### src/rtl/aoc_uart_pkg.sv
// Shared constants, state encoding and helpers for the AoC UART job path.
// Imported by job_tx and resp_collect.
package aoc_uart_pkg;

    localparam logic [7:0] HDR_MAGIC    = 8'hAA;
    localparam int         RESULT_BYTES = 8;
    localparam int         HDR_BYTES    = 4;

    localparam int LINE_BYTES_MIN = 1;
    localparam int LINE_BYTES_MAX = 50;
    localparam int LINES_MIN      = 1;
    localparam int LINES_MAX      = 4095;
    localparam int DIGITS_MIN     = 1;
    localparam int DIGITS_MAX     = 15;

    localparam int I_IDLE  = 0;
    localparam int I_HDR   = 1;
    localparam int I_PACK  = 2;
    localparam int I_STRB  = 3;
    localparam int I_GUARD = 4;
    localparam int I_WAITB = 5;
    localparam int I_RESP  = 6;
    localparam int I_DONE  = 7;

    typedef enum logic [7:0] {
        S_IDLE  = 8'b0000_0001,
        S_HDR   = 8'b0000_0010,
        S_PACK  = 8'b0000_0100,
        S_STRB  = 8'b0000_1000,
        S_GUARD = 8'b0001_0000,
        S_WAITB = 8'b0010_0000,
        S_RESP  = 8'b0100_0000,
        S_DONE  = 8'b1000_0000
    } state_t;

    function automatic logic cfg_ok(
        logic [7:0]  lb,
        logic [11:0] ln,
        logic [3:0]  dg
    );
        return int'(lb) >= LINE_BYTES_MIN && int'(lb) <= LINE_BYTES_MAX
            && int'(ln) >= LINES_MIN && int'(ln) <= LINES_MAX
            && int'(dg) >= DIGITS_MIN && int'(dg) <= DIGITS_MAX;
    endfunction

    function automatic logic [7:0] hdr_byte(
        logic [7:0]  magic,
        logic [1:0]  idx,
        logic [7:0]  lb,
        logic [11:0] ln,
        logic [3:0]  dg
    );
        logic [7:0] b;
        case (idx)
            2'd0:    b = magic;
            2'd1:    b = lb;
            2'd2:    b = ln[11:4];
            default: b = {ln[3:0], dg};
        endcase
        return b;
    endfunction

    // Byte idx lands big-endian: idx 0 occupies bits 63:56.
    function automatic logic [63:0] put_byte(
        logic [63:0] r,
        logic [2:0]  idx,
        logic [7:0]  b
    );
        logic [63:0] o;
        o = r;
        o[{3'd7 - idx, 3'b000} +: 8] = b;
        return o;
    endfunction

endpackage

### src/rtl/resp_collect.sv
// Gathers the 8-byte accelerator response and flags a silent receiver.
// Always clears the UART receiver after a byte, even when not collecting.
module resp_collect
    import aoc_uart_pkg::*;
#(
    parameter logic [23:0] RESP_TIMEOUT = 24'd12_000_000
) (
    input  logic        sysclk,
    input  logic        reset,
    input  logic        enable,
    input  logic [7:0]  rx_value,
    input  logic        rx_recd,
    output logic [63:0] result,
    output logic        rx_reset,
    output logic        full,
    output logic        timeout
);

    logic [2:0]  cnt;
    logic [23:0] tmo;
    logic        enable_q;
    logic        take;
    logic [63:0] base;

    // A byte seen while the receiver is still being cleared is a repeat.
    assign take = rx_recd && !rx_reset;
    assign base = enable_q ? result : 64'd0;

    always_ff @(posedge sysclk) begin
        if (reset) begin
            result   <= 64'd0;
            rx_reset <= 1'b0;
            full     <= 1'b0;
            timeout  <= 1'b0;
            cnt      <= 3'd0;
            tmo      <= 24'd0;
            enable_q <= 1'b0;
        end else begin
            enable_q <= enable;
            rx_reset <= take;
            timeout  <= 1'b0;
            if (!enable) begin
                cnt  <= 3'd0;
                tmo  <= 24'd0;
                full <= 1'b0;
            end else if (!full && !timeout) begin
                if (take) begin
                    result <= put_byte(base, cnt, rx_value);
                    cnt    <= cnt + 3'd1;
                    full   <= (cnt == 3'(RESULT_BYTES - 1));
                    tmo    <= 24'd0;
                end else begin
                    if (!enable_q) begin
                        result <= 64'd0;
                    end
                    if (tmo == RESP_TIMEOUT - 24'd1) begin
                        timeout <= 1'b1;
                        tmo     <= 24'd0;
                    end else begin
                        tmo <= tmo + 24'd1;
                    end
                end
            end
        end
    end

endmodule

### src/rtl/job_tx.sv
// Streams a header plus packed BCD lines to the UART accelerator,
// then collects its 64-bit big-endian sum.
module job_tx
    import aoc_uart_pkg::*;
#(
    parameter logic [23:0] RESP_TIMEOUT = 24'd12_000_000,
    parameter logic [7:0]  HDR_MAGIC    = aoc_uart_pkg::HDR_MAGIC
) (
    input  logic        sysclk,
    input  logic        reset,
    input  logic        start,
    input  logic [7:0]  cfg_line_bytes,
    input  logic [11:0] cfg_lines,
    input  logic [3:0]  cfg_digits,
    input  logic        dig_valid,
    output logic        dig_ready,
    input  logic [3:0]  dig_data,
    output logic [7:0]  tx_data,
    output logic        tx_xmit,
    input  logic        tx_ready,
    input  logic [7:0]  rx_value,
    input  logic        rx_recd,
    output logic        rx_reset,
    output logic        busy,
    output logic [63:0] result,
    output logic        done,
    output logic        err
);

    state_t      state;
    logic [7:0]  lb_q;
    logic [11:0] ln_q;
    logic [3:0]  dg_q;
    logic [1:0]  hdr_idx;
    logic        in_hdr;
    logic        nib_lo;
    logic [7:0]  byte_cnt;
    logic [11:0] line_cnt;
    logic        full;
    logic        timeout;

    assign busy      = !state[I_IDLE];
    assign dig_ready = state[I_PACK];

    resp_collect #(
        .RESP_TIMEOUT(RESP_TIMEOUT)
    ) u_resp (
        .sysclk  (sysclk),
        .reset   (reset),
        .enable  (state[I_RESP]),
        .rx_value(rx_value),
        .rx_recd (rx_recd),
        .result  (result),
        .rx_reset(rx_reset),
        .full    (full),
        .timeout (timeout)
    );

    always_ff @(posedge sysclk) begin
        if (reset) begin
            state    <= S_IDLE;
            lb_q     <= 8'd0;
            ln_q     <= 12'd0;
            dg_q     <= 4'd0;
            hdr_idx  <= 2'd0;
            in_hdr   <= 1'b0;
            nib_lo   <= 1'b0;
            byte_cnt <= 8'd0;
            line_cnt <= 12'd0;
            tx_data  <= 8'd0;
            tx_xmit  <= 1'b0;
            done     <= 1'b0;
            err      <= 1'b0;
        end else begin
            done <= 1'b0;
            unique case (1'b1)
                state[I_IDLE]: begin
                    if (start) begin
                        if (cfg_ok(cfg_line_bytes, cfg_lines, cfg_digits)) begin
                            lb_q     <= cfg_line_bytes;
                            ln_q     <= cfg_lines;
                            dg_q     <= cfg_digits;
                            err      <= 1'b0;
                            byte_cnt <= 8'd0;
                            line_cnt <= 12'd0;
                            hdr_idx  <= 2'd0;
                            in_hdr   <= 1'b1;
                            nib_lo   <= 1'b0;
                            state    <= S_HDR;
                        end else begin
                            err <= 1'b1;
                        end
                    end
                end
                state[I_HDR]: begin
                    tx_data <= hdr_byte(HDR_MAGIC, hdr_idx, lb_q, ln_q, dg_q);
                    state   <= S_STRB;
                end
                state[I_PACK]: begin
                    if (dig_valid) begin
                        if (dig_data > 4'd9) begin
                            err <= 1'b1;
                        end
                        if (!nib_lo) begin
                            tx_data[7:4] <= dig_data;
                            nib_lo       <= 1'b1;
                        end else begin
                            tx_data[3:0] <= dig_data;
                            nib_lo       <= 1'b0;
                            state        <= S_STRB;
                        end
                    end
                end
                // Header and data bytes share this strobe/guard/wait path.
                state[I_STRB]: begin
                    if (tx_xmit) begin
                        tx_xmit <= 1'b0;
                        state   <= S_GUARD;
                    end else if (tx_ready) begin
                        tx_xmit <= 1'b1;
                    end
                end
                state[I_GUARD]: begin
                    state <= S_WAITB;
                end
                state[I_WAITB]: begin
                    if (tx_ready) begin
                        if (in_hdr) begin
                            if (hdr_idx == 2'(HDR_BYTES - 1)) begin
                                in_hdr <= 1'b0;
                                state  <= S_PACK;
                            end else begin
                                hdr_idx <= hdr_idx + 2'd1;
                                state   <= S_HDR;
                            end
                        end else if (byte_cnt == lb_q - 8'd1) begin
                            byte_cnt <= 8'd0;
                            if (line_cnt == ln_q - 12'd1) begin
                                state <= S_RESP;
                            end else begin
                                line_cnt <= line_cnt + 12'd1;
                                state    <= S_PACK;
                            end
                        end else begin
                            byte_cnt <= byte_cnt + 8'd1;
                            state    <= S_PACK;
                        end
                    end
                end
                state[I_RESP]: begin
                    if (full) begin
                        done  <= 1'b1;
                        state <= S_DONE;
                    end else if (timeout) begin
                        err   <= 1'b1;
                        done  <= 1'b1;
                        state <= S_IDLE;
                    end
                end
                state[I_DONE]: begin
                    state <= S_IDLE;
                end
                default: begin
                    state <= S_IDLE;
                end
            endcase
        end
    end

endmodule

### config.mk
export PLATFORM = ihp-sg13g2
export DESIGN_NAME = job_tx
export DESIGN_NICKNAME = d
export VERILOG_FILES = /design/src/rtl/aoc_uart_pkg.sv /design/src/rtl/resp_collect.sv /design/src/rtl/job_tx.sv
export SDC_FILE = /design/constraint.sdc
export NUM_CORES = 1
export LEC_CHECK = 0
export CAP_MARGIN = 20
export CORE_ASPECT_RATIO = 1.1
export CORE_MARGIN = 20
export CORE_UTILIZATION = 57
export CTS_CLUSTER_DIAMETER = 100
export DETAILED_ROUTE_END_ITERATION = 12
export DONT_BUFFER_PORTS = 1
export HOLD_SLACK_MARGIN = 0.1
export PLACE_DENSITY = 0.8
export SLEW_MARGIN = 0
export SYNTH_ARGS = -nofsm -noshare
export SYNTH_HDL_FRONTEND = slang
export SYNTH_SLANG_ARGS = --single-unit
### constraint.sdc
create_clock -name sysclk -period 1.6 [get_ports sysclk]
set_input_delay 0.24 -clock sysclk [delete_from_list [all_inputs] [get_ports sysclk]]
set_output_delay 0.24 -clock sysclk [all_outputs]
set_load 0.01 [all_outputs]
==> results.yml, run 1 <==
outcome:
  outcome: "complete, but fails checks"
  violations: "max-fanout violations, negative setup slack"
clock_network:
  htreeDepth: 5
  clock_latency_ns: 0.37
  ctsLongestPathBuffers: 3
  cts_tree: "done"
  cts_num_sinks: 161
  clk_pin_slew_ns: 0.03
  cts_buffers: 49
  clockRootBuffer: "buf_8"
logic_synthesis:
  synth_area_leader_cell: "dfrbpq_1"
  yosysTopAreaCellShare: 0.504
  ys_seq_area_frac: 0.504
  synthTopCellsByArea: "dfrbpq_1, nor2_1, a22oi_1"
  synthCells: 989
  ys_seq_elements: 161
  synth_flop_cell: "dfrbpq_1"
  synth_cell_types: 36
  synth_area_um2: 15600
  ys_warn_count: 1
  avgSynthCellArea_um2: 15.8
worst_setup_path:
  end_kind: "register"
  r2r_setup_slack_ns: -0.04
  crit_family: "simple AND/OR/NAND/NOR gates"
  worstPathRequired_ns: 1.84
  crit_buf_inv: 4
  crit_chain: "or4_1, buf_2, xor2_1, nand3_1, a22oi_1, buf_1, buf_1, buf_1, nand4_1, o21ai_1, a221oi_1"
  critPathKind: "register to register"
  crit_arrival_ns: 1.88
  worstSetupStartpoint: "lb_q[1]"
  crit_path_start_kind: "register"
  cp_slowest_cell: "or4_1"
  critPathMostFrequentCell: "buf_1"
  cp_max_fo: 3
  slowest_delay_ns: 0.21
  r2r_start: "lb_q[1]"
timing:
  period_minus_slack_ns: 1.64
  maxClockFrequency_mhz: 610
  setup_viol: 11
  slew_viol_final: 0
  rsz0062_at_grt: "yes"
  drv_fanout: 2
  setup_tns_ns: -0.282
  finalHoldViolations: 0
  timing.final.ws_setup_ns: -0.0394
  slew_headroom: 0.816
  fin_crit_sh: 1.02
  worst_pin_slew_ns: 0.460
  clock_skew_ns: 0.00822
floorplanning:
  fp-row-count: 45
  core_area_um2: 26800
  num_tap_cells: 0
  die_x_um: 198
  dieArea_um2: 42300
  io_pins: 120
  dieHeight_um: 214
  start_util: 0.584
finish:
  syn2layout_area_growth_pct: 25.0
  nets: 1319
  drive_above_1_share: 0.0886
  diodes: 0
placement:
  routabilityCongestion: 0.567
  place_hpwl_um: 24700
  port_buffers: 0
drt:
  metal4_length_um: 2760
  wl_metal2_um: 18500
  ant_nets: 0
  drt_iter0_drc: 624
  wl_metal3_um: 14600
  wirelength_um: 35900
  remaining_drc_errors: 0
  vias: 8261
  via_per_inst: 6.47
  drtPass1Iterations: 5
  avgRoutedWirePerCell_um: 28.2
global_route:
  antenna_found_initial: 0
  grt_pass1_wl_um: 54400
  grt_pass1_vias: 7744
  grt_remaining_overflow: 0
  grt_start_max_net_pins: 112
  grt_usage: 0.111
worst_hold_path:
  min_from: "reset"
  hold_path.class: "primary input to register"
pwr:
  leakagePower_nw: 591
  total_power_mw: 10.1
  vdd_drop_max_mv: 19.2
  power_density_nw_per_um2: 519
job:
  cap_violations: 0
## area by class of cell
| class | instances | area, um2 |
|---|---|---|
| timing repair buffer | 176 | 2070 |
| tie | 161 | 1170 |
| clock buffer | 49 | 1500 |
| inverter | 33 | 180 |
| multi-input combinational | 695 | 6730 |
| clock inverter | 1 | 5.44 |
| sequential | 161 | 7890 |
| fill | 1129 | 7230 |
## logic make-up (layout without fill, tap and decap cells)
logic type / count (synthesis) / in the layout / share of synthesized area
AOI/OAI and AO/OA: 227 / 227 / 0.148
DFF: 161 / 161 / 0.504
xor gates and xnor gates: 30 / 30 / 0.0278
and+or+nand+nor: 429 / 429 / 0.241
muxes: 9 / 9 / 0.0107
buffers and inverters: 132 / 259 / 0.0676
other: 1 / 161 / 0.000464
## per-stage QoR
stage	cell area [um2]	cells	hold slack (ns)	setup slack, ns	utilization
global placement	16700	1144	0.274	0.0137	0.625
global route	19600	1276	0.109	-0.119	0.730
detailed placement	16700	1144	0.279	-0.0237	0.625
floorplan	16800	1149	0.262	-0.0235	-
finish	19600	1276	0.0900	-0.0394	0.730
CTS	19300	1259	-0.0605	-0.0240	0.721
## flip-flops by register name, summed over array words and instances (netlist names), 2 cells and up
name / count
state: 7
byte_cnt: 8
dg_q: 4
u_resp.result: 64
u_resp.tmo: 24
tx_data: 8
u_resp.cnt: 3
ln_q: 12
hdr_idx: 2
line_cnt: 12
lb_q: 8
## worst paths after layout
check	end	cells past startpoint
worst max register to register	line_cnt[2]	11
worst min-delay path	line_cnt[9]	3
worst min register to register	u_resp.tmo[5]	1
worst max-delay path	line_cnt[2]	11
## worst register-to-register path, stage by stage (launching register included)
cell	delay, ns
dfrbpq_2	0.19
or4_1	0.21
buf_2	0.10
xor2_1	0.08
nand3_1	0.12
a22oi_1	0.15
buf_1	0.12
buf_1	0.07
buf_1	0.08
nand4_1	0.16
o21ai_1	0.14
a221oi_1	0.10
## power breakdown
group,switching [mW],internal [mW],total (mW)
sequential,0.0207,5.49,5.51
combinational,0.184,0.150,0.335
clock,1.34,2.96,4.30
total,1.54,8.60,10.1
## cells in the mapped netlist (6+ instances only)
library cell,n
xnor2_1,16
buf_4,7
inv_1,33
a22oi_1,69
xor2_1,14
dfrbpq_1,161
nor2_1,127
nand3b_1,7
buf_8,6
o21ai_1,64
nor4_1,19
nand2_1,96
a21o_1,12
nor3_1,27
nand4_1,24
a21oi_1,65
buf_1,83
and2_1,28
mux2_1,7
nor2b_1,10
and3_1,11
a221oi_1,17
nand3_1,41
nand2b_1,17
## routing by layer
layer   share of wire  vias to the layer above  GRT usage
Metal1              -                     3986          -
Metal2           0.52                     3837      0.302
Metal3           0.41                      430      0.157
Metal4          0.077                        8    0.00445
Metal5         0.0011                        -          0
## timing repair
action / 4_1_cts / 5_1_grt
setup buffers: 4 / 14
setup endpoints to repair: 11 / 44
hold buffers: 61 / 3
gates resized for setup: 6 / 19
hold endpoints to repair: 114 / 72
gates cloned: 0 / 0
pin swaps: 4 / 26
## layout by cell type (no fill, tap or decap), types with 11 or more instances in the layout
cell type,n
nor2_1,126
buf_16,17
a221oi_1,17
buf_8,39
nor4_1,18
xnor2_1,16
a21o_1,11
inv_1,34
dlygate4sd3_1,63
nand2_1,94
dfrbpq_1,157
a22oi_1,69
nand3_1,41
nand2b_1,17
nand4_1,24
nor3_1,26
xor2_1,14
tiehi,161
and2_1,24
buf_2,24
a21oi_1,65
buf_1,76
o21ai_1,64
Note: power is estimated with default switching activity, not from simulation.
==> run 2: changes to the inputs <==
--- a/config.mk
+++ b/config.mk
@@ -6,7 +6,6 @@
 export NUM_CORES = 1
 export LEC_CHECK = 0
 export CAP_MARGIN = 20
-export CORE_ASPECT_RATIO = 1.1
 export CORE_MARGIN = 20
 export CORE_UTILIZATION = 57
 export CTS_CLUSTER_DIAMETER = 100
==> results.yml, run 2 (synthesis gave the netlist of run 1 again) <==
pwr:
  vdd_drop_max_mv: 10.3
  total_power_mw: 10.2
  leakagePower_nw: 576
  power_density_nw_per_um2: 507
drt:
  avgRoutedWirePerCell_um: 28.7
  via_per_inst: 6.52
  drtPass1Iterations: 8
  vias: 8562
  remaining_drc_errors: 0
  ant_nets: 0
  wirelength_um: 37700
  drt_iter0_drc: 646
timing:
  finalHoldViolations: 0
  slew_headroom: 0.817
  worst_pin_slew_ns: 0.458
  fin_crit_sh: 1.07
  clock_skew_ns: 0.0101
  period_minus_slack_ns: 1.71
  hold_slack_ns: 0.0622
  setup_viol: 22
  maxClockFrequency_mhz: 584
  slew_viol_final: 0
  rsz0062_at_grt: "yes"
  drv_fanout: 2
  timing.final.ws_setup_ns: -0.114
global_route:
  grt_pass1_wl_um: 54400
  grt_start_max_net_pins: 112
  grt_pass1_vias: 7716
  grt_remaining_overflow: 0
  grt_usage: 0.112
  antenna_found_initial: 0
worst_setup_path:
  crit_path_start_kind: "register"
  crit_arrival_ns: 1.94
  r2r_start: "ln_q[1]"
  end_kind: "register"
  worstPathRequired_ns: 1.82
  worstSetupStartpoint: "ln_q[1]"
  crit_family: "simple AND/OR/NAND/NOR gates"
  crit_chain: "nor4_2, buf_2, buf_1, nand3_1, a22oi_1, nor2_2, nor4_2, buf_2, buf_1, o21ai_1, a221oi_1"
  crit_buf_inv: 4
  slowest_delay_ns: 0.21
  r2r_setup_slack_ns: -0.11
  cp_slowest_cell: "nor4_2"
  cp_max_fo: 7
  critPathKind: "register to register"
placement:
  place_ws_ns: -0.0736
  port_buffers: 0
  routabilityCongestion: 0.565
  place_hpwl_um: 24500
clock_network:
  cts_tree: "done"
  clk_pin_slew_ns: 0.03
  htreeDepth: 5
  clockRootBuffer: "buf_8"
  cts_buffers: 49
  cts_num_sinks: 161
  clock_latency_ns: 0.37
  ctsLongestPathBuffers: 3
floorplanning:
  core_area_um2: 26800
  dieArea_um2: 42300
  io_pins: 120
  start_util: 0.583
  dieHeight_um: 206
  num_tap_cells: 0
  fp-row-count: 43
  die_x_um: 206
job:
  cap_violations: 0
finish:
  top_regs: "u_resp.result (64), u_resp.tmo (24)"
  syn2layout_area_growth_pct: 28.4
  final_cell_mix: "tiehi, dfrbpq_1, nor2_1"
  diodes: 0
  post-route-util: 0.748
  largest_reg_flops: 64
  regMostFlops: "u_resp.result"
  drive_above_1_share: 0.101
  mostFrequentLayoutCell: "tiehi"
  nets: 1357
worst_hold_path:
  min_from: "reset"
  hold_path.class: "primary input to register"
outcome:
  outcome: "complete, but fails checks"
  violations: "max-fanout violations, negative setup slack"
==> run 2: cell types whose count changed in the layout (fill, tap and decap cells not counted), moves of 3 or more <==
cell	change
buf_2	-3
buf_1	+17
nor2_2	+10
and2_2	+5
dlygate4sd3_1	+22
nor2_1	-10
buf_4	+4
and2_1	-5
==> run 2: worst paths after layout <==
kind / cells past startpoint / endpoint
worst min register to register: 1 / u_resp.tmo[5]
worst max-delay path: 11 / line_cnt[2]
worst min-delay path: 3 / line_cnt[8]
worst max register to register: 11 / line_cnt[2]
==> run 2: stage by stage <==
stage	cells	TNS (ns)	cell area [um2]
floorplan	1149	-0.0235	16800
global route	1314	-2.80	20100
detailed placement	1140	-0.213	16700
CTS	1278	-0.132	19600
global placement	1140	-0.0610	16700
finish	1314	-1.22	20100
==> run 2: final cells by class <==
type	count	area, um2
multi-input cells	695	6800
clock buffers	49	1500
flip-flops and latches	161	7890
clock inverters	1	5.44
fillers	1084	6750
tie cells	161	1170
inverters	33	180
repair buffers	214	2540
==> run 2: metal layers <==
metal | track usage | vias up | routed length (um)
Metal1 | - | 4063 | -
Metal2 | 0.304 | 3979 | 20100
Metal3 | 0.157 | 515 | 14600
Metal4 | 0.00500 | 5 | 2990
Metal5 | 0 | - | 39
==> run 2: report_power, final <==
part,total [mW],internal (mW),switching [mW]
Combinational,0.347,0.158,0.190
Clock,4.34,2.97,1.37
Sequential,5.51,5.49,0.0202
==> run 2: worst reg2reg max path, stage delays in order, from the launching register on <==
cell	delay, ns
dfrbpq_2	0.18
nor4_2	0.21
buf_2	0.15
buf_1	0.09
nand3_1	0.10
a22oi_1	0.13
nor2_2	0.07
nor4_2	0.17
buf_2	0.16
buf_1	0.09
o21ai_1	0.07
a221oi_1	0.15
==> run 2: repair_timing <==
action / in CTS / in global routing
setup buffers: 4 / 34
gates cloned: 0 / 0
gates resized for setup: 3 / 57
hold buffers: 84 / 2
pin swaps: 4 / 37
hold endpoints to repair: 113 / 51
setup endpoints to repair: 12 / 74
